[config.mk]
export PLATFORM = asap7
export DESIGN_NAME = irq_controller
export DESIGN_NICKNAME = d
export VERILOG_FILES = /design/src/rtl/irq_pkg.sv /design/src/rtl/irq_prio_enc.sv /design/src/rtl/irq_controller.sv
export SDC_FILE = /design/constraint.sdc
export NUM_CORES = 1
export LEC_CHECK = 0
export ABC_AREA = 1
export BUFFER_PORTS_ARGS = -buffer_cell BUFx4_ASAP7_75t_R
export CAP_MARGIN = 15
export CORE_UTILIZATION = 48
export CORNER = WC
export CTS_BUF_LIST = BUFx2_ASAP7_75t_R
export DETAILED_ROUTE_END_ITERATION = 16
export HOLD_SLACK_MARGIN = 3.0
export PLACE_DENSITY = 0.83
export RECOVER_POWER = 25
export SLEW_MARGIN = 10
export SYNTH_ARGS = -nofsm -noshare
export SYNTH_HDL_FRONTEND = slang
export SYNTH_SLANG_ARGS = --single-unit
[constraint.sdc]
# times in ps, capacitances in fF
create_clock -name clk -period 260 [get_ports clk]
set_clock_uncertainty 5 [all_clocks]
set_input_delay 0 -clock clk [delete_from_list [all_inputs] [get_ports clk]]
set_output_delay 0 -clock clk [all_outputs]
set_load 5 [all_outputs]
[src/rtl/irq_pkg.sv]
// Shared types and constants for the external interrupt requester.
package irq_pkg;

  localparam int N_SRC_DEFAULT = 4;

  // ExcCode the decoder reports for an external interrupt.
  localparam logic [3:0] EXT_IRQ_ESTATUS = 4'b0001;

  typedef enum logic [1:0] {
    IDLE    = 2'd0,
    REQ     = 2'd1,
    SERVICE = 2'd2
  } irq_state_t;

endpackage

[src/rtl/irq_prio_enc.sv]
// Lowest-index-wins priority encoder; valid is high when any request is set.
module irq_prio_enc
  import irq_pkg::*;
#(
  parameter int N_SRC = N_SRC_DEFAULT,
  parameter int ID_W  = $clog2(N_SRC)
) (
  input  logic [N_SRC-1:0] req,
  output logic [ID_W-1:0]  id,
  output logic             valid
);

  // Scan from the top down so the lowest set index is the last assignment.
  always_comb begin
    id    = '0;
    valid = |req;
    for (int i = N_SRC - 1; i >= 0; i--) begin
      if (req[i]) id = ID_W'(i);
    end
  end

endmodule

[src/rtl/irq_controller.sv]
// External interrupt requester for the core's ExtIRQ / ExtlAck handshake.
// Rising edges on irq_src become pending bits; the lowest unmasked pending
// source is requested and held until acknowledged, then further requests
// are blocked until the handler retires with ERET.
// Build option: IRQ_SYNC_EN adds a 2-flop synchronizer on each irq_src bit.
//
// state   | meaning
// IDLE    | no request outstanding, waiting for an unmasked pending source
// REQ     | ExtIRQ raised, irq_id frozen, waiting for ExtlAck
// SERVICE | handler running, irq_id held, waiting for ERet
module irq_controller
  import irq_pkg::*;
#(
  parameter int N_SRC = N_SRC_DEFAULT,
  parameter int ID_W  = $clog2(N_SRC)
) (
  input  logic             clk,
  input  logic             reset,
  input  logic [N_SRC-1:0] irq_src,
  input  logic [N_SRC-1:0] irq_mask,
  input  logic             ExtlAck,
  input  logic             ERet,
  output logic             ExtIRQ,
  output logic [ID_W-1:0]  irq_id,
  output logic [N_SRC-1:0] irq_pending,
  output logic [N_SRC-1:0] irq_overrun,
  output logic             busy
);

  irq_state_t       state;
  logic [N_SRC-1:0] src_in;
  logic [N_SRC-1:0] src_q;
  logic [N_SRC-1:0] rise;
  logic [N_SRC-1:0] cand;
  logic [N_SRC-1:0] clr;
  logic [ID_W-1:0]  win_id;
  logic             win_valid;

`ifdef IRQ_SYNC_EN
  logic [N_SRC-1:0] sync_1;
  logic [N_SRC-1:0] sync_2;

  // Two-stage synchronizer for asynchronous interrupt lines.
  always_ff @(posedge clk or negedge reset) begin
    if (!reset) begin
      sync_1 <= '0;
      sync_2 <= '0;
    end else begin
      sync_1 <= irq_src;
      sync_2 <= sync_1;
    end
  end

  assign src_in = sync_2;
`else
  assign src_in = irq_src;
`endif

  // Edge-history register for rising-edge detection.
  always_ff @(posedge clk or negedge reset) begin
    if (!reset) src_q <= '0;
    else        src_q <= src_in;
  end

  assign rise = src_in & ~src_q;
  assign cand = irq_pending & ~irq_mask;

  irq_prio_enc #(
    .N_SRC (N_SRC),
    .ID_W  (ID_W)
  ) u_prio_enc (
    .req   (cand),
    .id    (win_id),
    .valid (win_valid)
  );

  // One-hot clear of the acknowledged source.
  always_comb begin
    clr = '0;
    for (int i = 0; i < N_SRC; i++) begin
      clr[i] = (state == REQ) && ExtlAck && (irq_id == ID_W'(i));
    end
  end

  // Pending and overrun bits; a new edge beats a same-cycle clear.
  always_ff @(posedge clk or negedge reset) begin
    if (!reset) begin
      irq_pending <= '0;
      irq_overrun <= '0;
    end else begin
      irq_pending <= (irq_pending & ~clr) | rise;
      irq_overrun <= (irq_overrun & ~clr) | (rise & irq_pending & ~clr);
    end
  end

  // Request / service sequencing; irq_id is only loaded when leaving IDLE.
  always_ff @(posedge clk or negedge reset) begin
    if (!reset) begin
      state  <= IDLE;
      irq_id <= '0;
    end else begin
      case (state)
        IDLE: begin
          if (win_valid) begin
            irq_id <= win_id;
            state  <= REQ;
          end
        end
        REQ: begin
          if (ExtlAck) state <= SERVICE;
        end
        SERVICE: begin
          if (ERet) state <= IDLE;
        end
        default: state <= IDLE;
      endcase
    end
  end

  assign ExtIRQ = (state == REQ);
  assign busy   = (state != IDLE);

endmodule

[asap7_excerpts/config.mk]
# Excerpt of asap7/config.mk
# The design's config.mk overrides what is set with ?=.
export DONT_USE_CELLS          = *x1p*_ASAP7* *xp*_ASAP7*
export DONT_USE_CELLS          += SDF* ICG*
export MIN_ROUTING_LAYER       ?= M2
export MIN_CLK_ROUTING_LAYER   ?= M4
export MAX_ROUTING_LAYER       ?= M7
[asap7_excerpts/tech.lef]
# Excerpt of asap7/lef/asap7_tech_1x_201209.lef
LAYER M1
  TYPE ROUTING ;
  DIRECTION VERTICAL ;
  PITCH 0.036 ;
  WIDTH 0.018 ;
END M1
LAYER M2
  TYPE ROUTING ;
  DIRECTION HORIZONTAL ;
  WIDTH 0.018 ;
  PITCH 0.045 0.036 ;
END M2
LAYER M3
  TYPE ROUTING ;
  DIRECTION VERTICAL ;
  PITCH 0.036 ;
  WIDTH 0.018 ;
END M3
LAYER M4
  TYPE ROUTING ;
  DIRECTION HORIZONTAL ;
  PITCH 0.048 ;
  WIDTH 0.024 ;
END M4
LAYER M5
  TYPE ROUTING ;
  DIRECTION VERTICAL ;
  PITCH 0.048 ;
  WIDTH 0.024 ;
END M5
LAYER M6
  TYPE ROUTING ;
  DIRECTION HORIZONTAL ;
  PITCH 0.064 ;
  WIDTH 0.032 ;
END M6
LAYER M7
  TYPE ROUTING ;
  DIRECTION VERTICAL ;
  PITCH 0.064 ;
  WIDTH 0.032 ;
  TYPE ROUTING ;
  DIRECTION VERTICAL ;
END M7
# Excerpt of asap7/lef/asap7sc7p5t_28_R_1x_220121a.lef
SITE asap7sc7p5t
  CLASS CORE ;
  SIZE 0.054 BY 0.270 ;
END asap7sc7p5t
[asap7_excerpts/setRC.tcl]
# Excerpt of asap7/setRC.tcl
# Resistance in kohm and capacitance in fF, per um of wire. Final timing uses extracted values instead.
set_layer_rc -layer M2 -resistance 4.62311E-02 -capacitance 1.84542E-01
set_layer_rc -layer M3 -resistance 3.63251E-02 -capacitance 1.53955E-01
set_layer_rc -layer M4 -resistance 2.03083E-02 -capacitance 1.89434E-01
set_layer_rc -layer M5 -resistance 1.93005E-02 -capacitance 1.71593E-01
set_layer_rc -layer M6 -resistance 1.18619E-02 -capacitance 1.76146E-01
set_layer_rc -layer M7 -resistance 1.25311E-02 -capacitance 1.47030E-01
set_wire_rc -signal -resistance 3.23151E-02 -capacitance 1.73323E-01
set_wire_rc -clock -resistance 5.13971E-02 -capacitance 1.44549E-01
[asap7_excerpts/cells.lib]
/* Parts of the Liberty data used for synthesis and timing (excerpt, values as in the source).
   Cells: for some kinds of gate, the type with the most instances after synthesis (run 1). Some
   cells of the worst setup path after layout (run 1) are included. Delay tables are given for some
   arcs of that path. Units and nominal conditions, the same in each file, are given once. Other
   cells, attributes and tables are omitted. */
/* asap7/lib/NLDM/asap7sc7p5t_INVBUF_RVT_SS_nldm_220122.lib.gz */
library (asap7sc7p5t_INVBUF_RVT_SS_nldm_211120) {
  delay_model : table_lookup;
  capacitive_load_unit (1,ff);
  leakage_power_unit : "1pW";
  time_unit : "1ps";
  voltage_unit : "1V";
  input_threshold_pct_fall : 50;
  input_threshold_pct_rise : 50;
  nom_temperature : 100;
  nom_voltage : 0.63;
  output_threshold_pct_fall : 50;
  output_threshold_pct_rise : 50;
  slew_lower_threshold_pct_fall : 10;
  slew_lower_threshold_pct_rise : 10;
  slew_upper_threshold_pct_fall : 90;
  slew_upper_threshold_pct_rise : 90;
  operating_conditions (PVT_0P63V_100C) {
    process : 1;
    temperature : 100;
    voltage : 0.63;
  }
  lu_table_template (delay_template_7x7_x1) {
    variable_1 : input_net_transition;
    variable_2 : total_output_net_capacitance;
  }
  cell (BUFx3_ASAP7_75t_R) {
    area : 0.08748;
    pin (Y) {
      direction : output;
      function : "A";
      max_capacitance : 92.16;
      timing () {
        related_pin : "A";
        timing_sense : positive_unate;
        timing_type : combinational;
        cell_rise (delay_template_7x7_x1) {
          index_1 ("5, 10, 20, 40, 80, 160, 320");
          index_2 ("1.44, 2.88, 5.76, 11.52, 23.04, 46.08, 92.16");
          values ( \
            "21.6123, 25.3873, 32.0785, 44.7256, 69.5331, 118.873, 217.384", \
            "23.3848, 27.1437, 33.8478, 46.5008, 71.3093, 120.657, 219.173", \
            "27.1431, 30.8771, 37.5719, 50.2205, 75.0318, 124.384, 222.905", \
            "33.8486, 37.6256, 44.2903, 56.9299, 81.7746, 131.14, 229.669", \
            "43.5504, 47.4832, 54.324, 67.0602, 91.8163, 141.166, 239.709", \
            "57.0291, 61.3566, 68.4197, 81.1013, 105.991, 155.123, 253.688", \
            "75.1665, 80.082, 87.7301, 100.672, 125.284, 174.562, 273.628" \
          );
        }
      }
    }
    pin (A) {
      direction : input;
      capacitance : 0.587707;
    }
  }
  cell (INVx1_ASAP7_75t_R) {
    area : 0.04374;
    leakage_power () {
      value : 707.158;
    }
    pin (Y) {
      direction : output;
      function : "!A";
      max_capacitance : 46.08;
    }
    pin (A) {
      direction : input;
      capacitance : 0.578766;
    }
  }
}
/* asap7/lib/NLDM/asap7sc7p5t_OA_RVT_SS_nldm_211120.lib.gz */
library (asap7sc7p5t_OA_RVT_SS_nldm_211120) {
  cell (OAI21x1_ASAP7_75t_R) {
    area : 0.11664;
    leakage_power () {
      value : 1909.21;
    }
    pin (Y) {
      direction : output;
      function : "(!A1 * !A2) + (!B)";
      max_capacitance : 46.08;
    }
    pin (A1) {
      direction : input;
      capacitance : 1.02824;
    }
    pin (A2) {
      direction : input;
      capacitance : 0.874367;
    }
    pin (B) {
      direction : input;
      capacitance : 1.16756;
    }
  }
}
/* asap7/lib/NLDM/asap7sc7p5t_SEQ_RVT_SS_nldm_220123.lib */
library (asap7sc7p5t_SEQ_RVT_SS_nldm_220123) {
  lu_table_template (delay_template_7x7) {
    variable_1 : input_net_transition;
    variable_2 : total_output_net_capacitance;
  }
  cell (DFFASRHQNx1_ASAP7_75t_R) {
    area : 0.37908;
    leakage_power () {
      value : 4004.39;
    }
    pin (QN) {
      direction : output;
      function : "IQN";
      max_capacitance : 46.08;
      timing () {
        related_pin : "CLK";
        timing_sense : non_unate;
        timing_type : rising_edge;
        cell_rise (delay_template_7x7) {
          index_1 ("5, 10, 20, 40, 80, 160, 320");
          index_2 ("0.72, 1.44, 2.88, 5.76, 11.52, 23.04, 46.08");
          values ( \
            "75.4111, 83.5419, 97.0244, 119.339, 158.132, 232.379, 380.235", \
            "77.2531, 85.3986, 98.8772, 121.191, 159.987, 234.236, 382.081", \
            "80.9714, 89.1247, 102.605, 124.919, 163.711, 237.961, 385.814", \
            "87.9139, 96.0466, 109.524, 131.846, 170.7, 245.036, 392.446", \
            "98.813, 106.946, 120.426, 142.748, 181.592, 255.913, 403.476", \
            "114.235, 122.371, 135.837, 158.144, 196.988, 271.286, 418.959", \
            "135.732, 143.872, 157.338, 179.663, 218.5, 292.651, 440.443" \
          );
        }
      }
    }
    pin (CLK) {
      direction : input;
      capacitance : 0.433982;
    }
    pin (D) {
      direction : input;
      capacitance : 0.527811;
    }
    pin (RESETN) {
      direction : input;
      capacitance : 0.704025;
    }
    pin (SETN) {
      direction : input;
      capacitance : 1.02641;
    }
    ff (IQN,IQNN) {
      clear : "!SETN";
      clocked_on : "CLK";
      next_state : "!D";
      preset : "!RESETN";
    }
  }
}
/* asap7/lib/NLDM/asap7sc7p5t_SIMPLE_RVT_SS_nldm_211120.lib.gz */
library (asap7sc7p5t_SIMPLE_RVT_SS_nldm_211120) {
  cell (NAND2x1_ASAP7_75t_R) {
    area : 0.08748;
    leakage_power () {
      value : 1019.9;
    }
    pin (Y) {
      direction : output;
      function : "(!A) + (!B)";
      max_capacitance : 46.08;
    }
    pin (A) {
      direction : input;
      capacitance : 0.924899;
    }
    pin (B) {
      direction : input;
      capacitance : 0.924444;
    }
  }
  cell (NOR2x1_ASAP7_75t_R) {
    area : 0.08748;
    leakage_power () {
      value : 1352.53;
    }
    pin (Y) {
      direction : output;
      function : "(!A * !B)";
      max_capacitance : 46.08;
    }
    pin (A) {
      direction : input;
      capacitance : 0.940205;
    }
    pin (B) {
      direction : input;
      capacitance : 0.955654;
    }
  }
}
# Yosys cells after proc, flatten, opt, wreduce, memory -nomap -nowiden
# Index checks and enable logic that the tools add are counted.
dict set report classes {
  n_eq_ne 8
  reduce_logical 11
  muxes 8
  n_bitwise 11
}
# op count
set ops {}
lappend ops {{AND 4 bit} 6}
lappend ops {{two-way mux 2 bit} 7}
lappend ops {{NOT 4 bit} 3}
lappend ops {{OR 4 bit} 2}
lappend ops {{equality test 2 bit (second input constant)} 3}
lappend ops {{one-hot mux 2 bit (3 select lines)} 1}
lappend ops {{logical AND 1 bit} 5}
lappend ops {{equality test 2 x 1 -> 1 bit (second input constant)} 2}
lappend ops {{zero test 2 bit} 2}
lappend ops {{inequality test 2 bit (second input constant)} 2}
lappend ops {{OR reduction 4 bit} 1}
lappend ops {{AND reduction 3 bit} 1}
lappend ops {{inequality test 2 x 1 -> 1 bit (second input constant)} 1}
lappend ops {{AND reduction 2 bit} 1}
lappend ops {{nonzero test 2 bit} 1}
dict set report totals {
  output_inout_bits 12
  word_cells 43
  register_bits 16
}

# Logic depth before layout (Yosys ltp)
# Gate-level depths: netlist (run 1).
dict set report depth {
  word_depth 6
  depth_mapped 5
  mapped_depth_nobuf 5
}

# By module
# Synthesis (run 1) repeated with hierarchy kept, for this count alone.
dict set report unflattened {
  cells_unflattened 78
  hier_area_um2 11.810
}
# mod n_inst cells_each area_per_inst_um2
set modules_own_cells {}
lappend modules_own_cells {irq_controller 1 69 10.848}
lappend modules_own_cells {irq_prio_enc 1 9 0.962}

# Worst setup path after synthesis (run 1)
# No wires, ideal clock.
dict set report synth_path {
  kind {reg2reg}
  from {reg irq_pending[3]}
  to {reg irq_id[0]}
  required_time_ps 218.6
  slack_ps -20.5
  stages_incl_launch_ff 6
  arrival_time_ps 239.0
  synth_period_minus_slack_ps 280.5
  path_cell_list {DFFASRHQNx1 -> NOR2x1 -> OAI21x1 -> NAND2x1 -> NAND2x1 -> NAND2x1}
}
dict set report synth_between {
  elab_chain_cells 5
}
# item line
set synth_lines {}
lappend synth_lines {{start: declaration} irq_controller.sv:25} ;# output logic [N_SRC-1:0] irq_pending,
lappend synth_lines {{start signal: assignment} irq_controller.sv:91} ;# irq_pending <= (irq_pending & ~clr) | rise;
lappend synth_lines {{AND 4 bit *} irq_controller.sv:66} ;# assign cand = irq_pending & ~irq_mask;
lappend synth_lines {{two-way mux 2 bit (4 in a row)} irq_prio_enc.sv:18} ;# if (req[i]) id = ID_W'(i);
lappend synth_lines {{end signal: assignment} irq_controller.sv:105} ;# irq_id <= win_id;
lappend synth_lines {{end: declaration} irq_controller.sv:24} ;# output logic [ID_W-1:0] irq_id,
# Every way passes the cells marked *; elsewhere a longest branch is shown, timed or not.
# A chain may end at the register's enable or synchronous reset.

# Final worst setup path (run 1)
dict set report layout_path {
  from {reg state[0]}
  to {reg irq_id[0]}
}
dict set report layout_between {
  elab_chain_cells 2
}
# item line
set layout_lines {}
lappend layout_lines {{start: declaration} irq_controller.sv:30} ;# irq_state_t state;
lappend layout_lines {{start signal: assignment} irq_controller.sv:99} ;# state <= IDLE;
lappend layout_lines {{start signal: assignment} irq_controller.sv:106} ;# state <= REQ;
lappend layout_lines {{start signal: assignment} irq_controller.sv:110} ;# if (ExtlAck) state <= SERVICE;
lappend layout_lines {{zero test 2 bit} irq_controller.sv:102} ;# case (state)
lappend layout_lines {{AND reduction 2 bit (no source line)} --}
# No other way between the ends.

# Cells and area after synthesis (run 1), for the excerpt's cell types
# cell_type count total_area_um2
set synth_cells_by_type {}
lappend synth_cells_by_type {DFFASRHQNx1 16 6.065}
lappend synth_cells_by_type {INVx1 12 0.525}
lappend synth_cells_by_type {NAND2x1 11 0.962}
lappend synth_cells_by_type {OAI21x1 9 1.050}
lappend synth_cells_by_type {NOR2x1 7 0.612}
lappend synth_cells_by_type {{other types (12)} 17 1.822}
lappend synth_cells_by_type {total 72 11.037}

# Slew, load and delay along the final worst setup path (run 1)
# Loads are pin plus wire capacitance. Wire resistance can move a delay away from a plain table lookup.
dict set report layout_path_start {
  kind {reg2reg}
  launch_clk_at_ps 62.6
}
# cell_type pins edges wire_delay_in_ps in_slew_ps fanout load_fF cell_delay_ps
set layout_arcs {}
lappend layout_arcs {DFFASRHQNx1 {CLK -> QN} {rise -> rise} 0.0 39.8 2 1.59 97.3}
lappend layout_arcs {BUFx3 {A -> Y} {rise -> rise} 0.2 43.7 1 1.17 34.0}
lappend layout_arcs {AND2x4 {A -> Y} {rise -> rise} 0.1 13.3 3 3.75 31.3}
lappend layout_arcs {OAI21x1 {B -> Y} {rise -> fall} 0.3 22.4 3 3.43 29.1}
lappend layout_arcs {NAND2x1 {B -> Y} {fall -> rise} 0.4 43.7 2 1.77 32.5}
lappend layout_arcs {NAND2x1 {A -> Y} {rise -> fall} 0.2 39.3 1 1.42 22.1}
lappend layout_arcs {NAND2x1 {B -> Y} {fall -> rise} 0.3 22.2 1 1.02 20.2}
dict set report layout_path_end {
  arrival_time_ps 330.8
  required_time_ps 293.1
  slack_ps -37.7
}

==> impl_results.md, run 1 <==
* Type of origin of the critical path: flop
* Diodes inserted at 0
* M4 routed WL at roughly 22 um
* All-layer global routing usage at 0.0783
* Root Buffer: BUFx2
* Layout cell share with drive strength beyond 1 at 0.549
* 1st-pass router iterations at 2
* Starting Density at 0.506
* Synthesis-stage register bit count at 16
* Peak VDD IR at between 9 and 10 mV
* Area fraction of the dominant cell type after synthesis at 0.550
* FMAX at 3360 MHz
* M3 routed WL at ~150 um
* Violated checks: setup timing
* Die span in y at just under 7 um
* First-pass GRT wire length at ~420 um
* # rows at 17
* Post-synth top area cell: DFFASRHQNx1
* Clock Tree Buf Depth at 2
* Period minus WS final at between 200 and 300 ps
* Least-Margin Pin Slew at between 100 and 150 ps
* Slew headroom at 0.654
* WS Path Type: flop to flop
* DRT M2 WL at ~80 um
* CTS HTree Levels at 1
* Vias/cell at about 5.0
* CP required at roughly 290 ps
* Port buffer count at 23
* Avg WL per Cell at between 1 and 1.5 um
* Mean post-synth cell area at ~0.15 um^2
* Area contributors post-synth: DFFASRHQNx1, OAI21x1, NAND2x1
* Nets at ~170
* Final hold viol count at 0
* Num CTS Buffers at 3
* RSZ-0062 raised after global routing: true
* Lkg Pwr at about 200 nW
* DIE AREA at between 40 and 50 um^2
* Post-synthesis sequential area ratio at 0.550
* Design Power at about 0.00036 W
* MaxCap Viol Count at 0
* Pre-CTS setup slack at -14.6 ps
* Final slew viol count at 0
* Worst-Skew Late Latency at around 63 ps
* Most frequent cells in the layout: BUFx2, BUFx4, DFFASRHQNx1, TIEHIx1, NAND2x1
* Worst Slack Setup Final at -37.7 ps
* Outcome: finished with violations
* Vias in the first global route at slightly below 1000
* PwrDens at ~19000 nW/um^2
* CTS tree: built
* Hold Crit Class: input pin to flop
* CP arrival at approximately 330 ps
* IO Count at 24
* Crit Path Max Fanout at 3
* Final setup vio count at 14
* DPL Wire Length at roughly 170 um
* DRT antenna net count at 0
* Final wirelength at roughly 270 um
* Grt total ovfl at 0
* Unique masters post-synth at 17
* Leading cell type in the layout, fill and taps excluded: BUFx2
* Core ar. at ~22 um^2
* Die X at slightly below 7 um
* Synthesized cell area at around 11 um^2
* Mapped Cells at just over 70
* Gp weighted congestion at roughly 0.47
* Initial DRC count at 9
* Clock-pin slew on the worst setup and hold paths at roughly 40 ps
* Final worst path period share at 1.14
* DR vias at 937
* Synth Warn # at 1
* Total Neg Setup Slack at -211 ps
* Area grow syn2layout at 69.2%
* Pin count of the biggest net entering global routing at 17
* Crit end category: flop
* # DRC at 0
* Sink Count at 16
* Hold WS at 12.0 ps
-- cell families (layout without fill, tap and decap cells) --
family,after synthesis,count (layout),synth area share
DFF,16,16,0.550
other,1,16,0.00396
AOI/OAI and AO/OA,15,15,0.151
buffers and inverters,14,80,0.0594
and+or+nand+nor,26,26,0.236
-- cell type report --
type | instances | area (um^2)
Sequential cell | 16 | 6.07
Tap cell | 34 | 0.991
Timing Repair Buffer | 63 | 5.69
Fill cell | 88 | 3.13
Tie cell | 16 | 0.700
Clock buffer | 3 | 0.219
Multi-Input combinational cell | 41 | 4.27
Inverter | 14 | 0.744
-- Yosys cell counts (all sizes together) --
master and n:
NAND3 1, AND4 3, NOR2 8, AO21 1
TIEHI 1, OAI21 9, DFFASRHQN 16, AOI21 1
INV 14, AND2 2, OA21 4, NAND2 12
-- flip-flops by register name (all words and copies together), names as in the netlist --
register	flops
irq_id	2
irq_overrun	4
irq_pending	4
src_q	4
state	2
-- where the power goes --
group	internal [W]	total, W	switching, W
Combinational	0.000112	0.000232	0.000120
Sequential	0.0000854	0.0000995	0.0000141
Clock	0.00000930	0.0000256	0.0000163
-- per-layer routing --
metal | GRT usage | part of all wire
M6 | 0 | 0
M3 | 0.185 | 0.57
M5 | 0.0341 | 0.045
M7 | 0 | 0
M4 | 0.0210 | 0.082
M2 | 0.138 | 0.30
-- critical path, cell delays in order, from the launching register on --
cell and delay, ps:
DFFASRHQNx1 97, BUFx3 34, AND2x4 31, OAI21x1 29, NAND2x1 33, NAND2x1 22, NAND2x1 20
-- repair_timing --
| action | CTS | global route |
|---|---|---|
| hold buffers | 21 | 0 |
| pin swaps | 5 | 2 |
| endpoints found under the setup margin | 18 | 18 |
| endpoints found under the hold margin | 28 | 0 |
| cloned | 0 | 0 |
| resized for setup | 13 | 6 |
| setup buffers | 8 | 4 |
-- worst paths after layout --
check	from	cells after the start	slack, ps	to
worst max register to register	state[0]	6	-38	irq_id[0]
min in group asynchronous	reset	4	12	irq_pending[2]
max in group asynchronous	reset	4	202	src_q[2]
worst min-delay path	irq_mask[3]	6	12	irq_id[0]
worst min register to register	src_q[3]	2	92	irq_pending[3]
worst max-delay path	state[0]	6	-38	irq_id[0]
-- per-stage QoR --
stage                     instance area [um^2]  utilization  instances
after global routing                      18.7        0.856        187
after global placement                    15.6        0.714        151
after CTS                                 18.3        0.838        183
after floorplan                           11.7            -         87
after detailed placement                  15.6        0.714        151
final                                     18.7        0.856        187
(Power assumes the default switching activity.)
==> run 2, diff against run 1 <==
Settings changed: PLACE_DENSITY 0.83 to 0.78.
==> run 2 against run 1 <==
The flow still finishes with violations (setup timing). First-iteration DRC count shrank 44%. Design area rose by 0.78%. Setup slack improved by 7.8 ps. Register-to-register slack better by 8 ps. Non-clock buffer count grew 1. Flip-flop and latch count did not move. Critical path depth decreased by 1. Sequential power barely moved. Critical path type unchanged. Critical endpoint unchanged. Largest cell class unchanged. Largest power group unchanged.
==> impl_results.md, run 2 (synthesis results as in run 1) <==
* Vias/cell at approximately 5
* Layout cell share with drive strength beyond 1 at 0.555
* Initial DRC count at 5
* # rows at 17
* WS Path Type: flop to flop
* Type of origin of the critical path: flop
* First-pass GRT wire length at roughly 400 um
* DR vias at around 900
* Die X at 6.80 um
* Sink Count at 16
* FMAX at 3450 MHz
* Final worst path period share at 1.11
* Starting Density at 0.506
* Pin count of the biggest net entering global routing at 17
* DPL Wire Length at roughly 160 um
* Worst Slack Setup Final at -29.9 ps
* RSZ-0062 raised after global routing: true
* Diodes inserted at 0
* Crit Path Max Fanout at 3
* Final wirelength at between 200 and 250 um
* All-layer global routing usage at 0.0693
* Area taken by multi-input logic gates at around 4.3 um^2
* Clock-pin slew on the worst setup and hold paths at 45 ps
* Vias in the first global route at around 960
* Most frequent cells in the layout: BUFx2, BUFx4, DFFASRHQNx1, TIEHIx1, NAND2x1
* Worst-Skew Late Latency at roughly 65 ps
* Period minus WS final at 290 ps
* FILL cells at 94
* Post-DP Area at approximately 16 um^2
* Nets at 168
* Hold Crit Class: input pin to flop
* Root Buffer: BUFx2
* Core ar. at around 22 um^2
* Num CTS Buffers at 3
* Final instance area at 18.8 um^2
* CP required at roughly 290 ps
* Violated checks: setup timing
* CP arrival at approximately 320 ps
* PwrDens at approximately 19000 nW/um^2
* CTS tree: built
* IO Count at 24
* Area grow syn2layout at 70.5%
* CTS HTree Levels at 1
* Utilization after layout at 0.863
* Slew headroom at 0.665
* Peak VDD IR at between 9 and 10 mV
* Clock Tree Buf Depth at 2
* Seq. cell area at a little over 6 um^2
* Die span in y at 6.80 um
* DRT antenna net count at 0
* Top Registers: irq_overrun (4), irq_pending (4), src_q (4)
* Final slew viol count at 0
* Crit end category: flop
* Grt total ovfl at 0
* Leading cell type in the layout, fill and taps excluded: BUFx2
* Final hold viol count at 0
* 1st-pass router iterations at 2
* Lkg Pwr at slightly above 200 nW
* Least-Margin Pin Slew at between 100 and 150 ps
* Outcome: finished with violations
* MaxCap Viol Count at 0
* Final setup vio count at 12
* Port buffer count at 23
* DIE AREA at 46.2 um^2
* Gp weighted congestion at between 0.5 and 0.6
* # DRC at 0
* Avg WL per Cell at about 1.2 um
run 2: timing repair:
item	4_1_cts	5_1_grt
endpoints found under the setup margin	15	18
setup buffers	10	0
endpoints found under the hold margin	28	0
gates resized for setup	21	1
hold buffers	23	0
pin swaps	4	1
run 2: area by class of cell:
| cell class | count | area share |
|---|---|---|
| Sequential cell | 16 | 0.322 |
| Clock buffer | 3 | 0.0116 |
| Timing Repair Buffer | 64 | 0.307 |
| Clock inverter | 1 | 0.00310 |
| Tap cell | 34 | 0.0527 |
| Multi-Input combinational cell | 41 | 0.227 |
| Inverter | 14 | 0.0395 |
| Tie cell | 16 | 0.0372 |
run 2: routing by layer:
metal / global-route usage / share of wire / routed length [um]
M2: 0.124 / 0.32 / 71
M3: 0.152 / 0.51 / 114
M4: 0.0353 / 0.11 / 25
M5: 0.0263 / 0.058 / 13
M6: 0 / 0 / 0
M7: 0 / 0 / 0
run 2: worst paths after layout:
kind                       slack, ps              to     start  cells after the start
max                              -30       irq_id[0]  state[0]                      5
min                                9        state[1]      ERet                      5
max reg2reg                      -30       irq_id[0]  state[0]                      5
min reg2reg                       93  irq_pending[3]  src_q[3]                      2
max in group asynchronous        204       irq_id[0]     reset                      4
min in group asynchronous         12       irq_id[1]     reset                      4
run 2: power by group:
group | switching [W] | internal [W] | total, W
clock network | 0.0000181 | 0.0000101 | 0.0000282
registers | 0.0000157 | 0.0000853 | 0.000101
logic | 0.000114 | 0.000109 | 0.000223
total | 0.000147 | 0.000204 | 0.000352
run 2: stage by stage:
stage	std cells	setup slack, ps	power [W]	hold slack, ps	TNS, ps
after floorplan	87	-16.0	0.000222	-33.2	-90.5
after global placement	152	-13.5	0.000282	8.27	-23.6
after detailed placement	152	-17.9	0.000285	8.52	-38.6
after CTS	189	-26.5	0.000351	9.18	-126
after global routing	189	-38.8	0.000364	9.00	-271
final	189	-29.9	0.000352	9.19	-146
run 2: worst max-delay path, cell delays in order, from the launching register on:
cell and delay [ps]:
DFFASRHQNx1 115, AND2x4 45, OAI21x1 29, NAND2x1 32, NAND2x1 20, NAND2x1 16
==> run 3, diff against run 2 <==
Settings changed: ABC_AREA 1 to not set, SYNTH_HIERARCHICAL set to 1, SYNTH_MINIMUM_KEEP_SIZE set to 0.
==> run 3 against run 2 <==
Global-route usage down 0.060 points. Die area fell by 3.3%. Routed wire length is 19% higher. The flow still finishes with violations (setup timing). Worst hold slack got worse by 0.44 ps. Critical path type unchanged. Setup slack got worse by 18 ps. Final cell count decreased by 1.1%. Flip-flop and latch count did not move. Critical path depth unchanged.
==> impl_results.md, run 3 <==
* Post-synth top flop: DFFASRHQNx1
* DPL Wire Length at roughly 150 um
* Grt total ovfl at 0
* Synth Warn # at 33
* Final setup vio count at 15
* Avg WL per Cell at approximately 1.4 um
* Type of origin of the critical path: flop
* Pin count of the biggest net entering global routing at 17
* Area fraction of the dominant cell type after synthesis at 0.576
* WS Path Type: flop to flop
* Peak VDD IR at between 7 and 8 mV
* IO Count at 24
* Clock Tree Buf Depth at 2
* Vias/cell at ~5.4
* Post-synth top area cell: DFFASRHQNx1
* Post-DP Area at around 15 um^2
* Layout cell share with drive strength beyond 1 at 0.582
* Final instance area at between 15 and 20 um^2
* Leading cell type in the layout, fill and taps excluded: BUFx2
* FMAX at approximately 3200 MHz
* Cell family with most CP delay: simple AND/OR/NAND/NOR gates
* Critical path destination: irq_id[0]
* CP arrival at 343 ps
* Top Registers: irq_overrun (4), irq_pending (4), src_q (4)
* Most frequent cell after synthesis: DFFASRHQNx1
* All-layer global routing usage at 0.0687
* Final wirelength at around 270 um
* Design Power at 0.000328 W
* Area grow syn2layout at 83.1%
* R2R Path End: irq_id[0]
* Levels on crit path at 5
* Critical-path cell list: NOR2x1 > OR4x2 > AND3x2 > NOR2x1 > AO21x1
* CP max stage cell: DFFASRHQNx1
* Unique masters post-synth at 16
* Core ar. at approximately 21 um^2
* CTS HTree Levels at 1
* Final worst path period share at 1.19
* Clock-pin slew on the worst setup and hold paths at 42 ps
* Nets at between 150 and 200
* Die X at around 6.7 um
* Gp weighted congestion at around 0.49
* Least-Margin Pin Slew at roughly 110 ps
* Seq. cell area at around 6.1 um^2
* Mean post-synth cell area at 0.150 um^2
* R2R cell count at 5
* Diodes inserted at 0
* Die span in y at around 6.7 um
* FILL cells at 71
* DR vias at ~1000
* Violated checks: setup timing
* Top cells by count, synth: DFFASRHQNx1, INVx1, NOR2x1
* 1st-pass router iterations at 2
* Worst reg2reg startpoint: irq_pending[1]
* PwrDens at around 17000 nW/um^2
* Post-synthesis sequential area ratio at 0.576
* Hold WS at about 8.7 ps
* Initial DRC count at 22
* Sink Count at 16
* Lkg Pwr at 219 nW
* Final hold viol count at 0
* Worst R2R Setup Slack at -48 ps
* Synthesis-stage register bit count at 16
* Hold Crit Class: input pin to flop
* # rows at 17
* Outcome: finished with violations
* Final instance count without filler cells at 187
* Crit end category: flop
* Worst-Skew Late Latency at around 65 ps
* DRT antenna net count at 0
* Period minus WS final at between 300 and 400 ps
* RSZ-0062 raised after global routing: true
* Pre-CTS setup slack at -43.3 ps
* # DRC at 0
* Root Buffer: BUFx2
* CP bufs+invs at 0
* Starting Density at 0.494
* Slew headroom at 0.669
* Mapped Cells at 70
* Port buffer count at 23
* CP most frequent cell: NOR2x1
* CTS tree: built
* Critical Path Source: irq_pending[1]
* Dpl cells at between 150 and 200
* DIE AREA at approximately 45 um^2
* Fraction of registers with async set/reset at 1.00
* Area contributors post-synth: DFFASRHQNx1, NOR2x1, INVx1
* First-pass GRT wire length at around 380 um
* Final slew viol count at 0
* CP required at 294 ps
* Crit path largest cell delay at 98 ps
* Most frequent cells in the layout: BUFx2, DFFASRHQNx1, TIEHIx1, BUFx4
* Synthesized cell area at around 11 um^2
* MaxCap Viol Count at 0
* Area taken by multi-input logic gates at 4.37 um^2
* Num CTS Buffers at 3
* Vias in the first global route at 984
* Worst Slack Setup Final at -48.3 ps
* Crit Path Max Fanout at 5
## run 3: cell type report
cell class              instances  area share
flip-flops and latches         16       0.315
repair buffers                 64       0.315
multi-input cells              38       0.227
well taps                      34      0.0514
inverters                      15      0.0416
tie cells                      16      0.0363
clock buffers                   3      0.0113
clock inverters                 1     0.00303
## run 3: logic make-up after synthesis
family                 synth area share
AO/OA/AOI/OAI                     0.140
buffers and inverters            0.0665
flip-flops                        0.576
other                           0.00416
AND/OR/NAND/NOR                   0.213
## run 3: tightest hold or removal path: stages
cell	delay [ps]
BUFx2	19
BUFx4	30
INVx1	10
AND3x1	22
AO21x1	26
## run 3: metal layers
| metal | routed length (um) | up-vias | global-route usage | part of all wire |
|---|---|---|---|---|
| M7 | 0 | - | 0 | 0 |
| M6 | 0 | 0 | 0 | 0 |
| M5 | 13 | 0 | 0.0358 | 0.049 |
| M4 | 29 | 23 | 0.0253 | 0.11 |
| M3 | 143 | 73 | 0.154 | 0.53 |
| M2 | 81 | 531 | 0.119 | 0.30 |
| M1 | - | 375 | - | - |
## run 3: worst min path at each step
| stage | from | to | slack [ps] | depth (start not counted) |
|---|---|---|---|---|
| 2_1_floorplan | reset | irq_id[0] | -33 | 0 |
| 3_3_place_gp | reset | src_q[0] | 9 | 1 |
| 3_5_place_dp | reset | src_q[0] | 8 | 1 |
| 4_1_cts | ERet | state[1] | 8 | 5 |
| 5_1_grt | ERet | state[1] | 7 | 5 |
| 6_report | ERet | state[1] | 9 | 5 |
## run 3: stage by stage
| stage | setup TNS (ps) | utilization |
|---|---|---|
| final | -296 | 0.904 |
| after global routing | -409 | 0.904 |
| after CTS | -306 | 0.844 |
| after detailed placement | -100 | 0.717 |
| after global placement | -95.0 | 0.717 |
| after floorplan | -182 | - |
## run 3: report_power, final
group / internal [W] / switching (W)
Clock: 0.0000101 / 0.0000177
Combinational: 0.000109 / 0.0000985
Sequential: 0.0000789 / 0.0000138
Total: 0.000198 / 0.000130
## run 3: repair_timing
action | CTS | global route
setup buffers | 10 | 8
gates resized for setup | 17 | 31
endpoints found under the setup margin | 14 | 19
pin swaps | 1 | 10
hold buffers | 18 | 0
hold endpoints to repair | 27 | 0
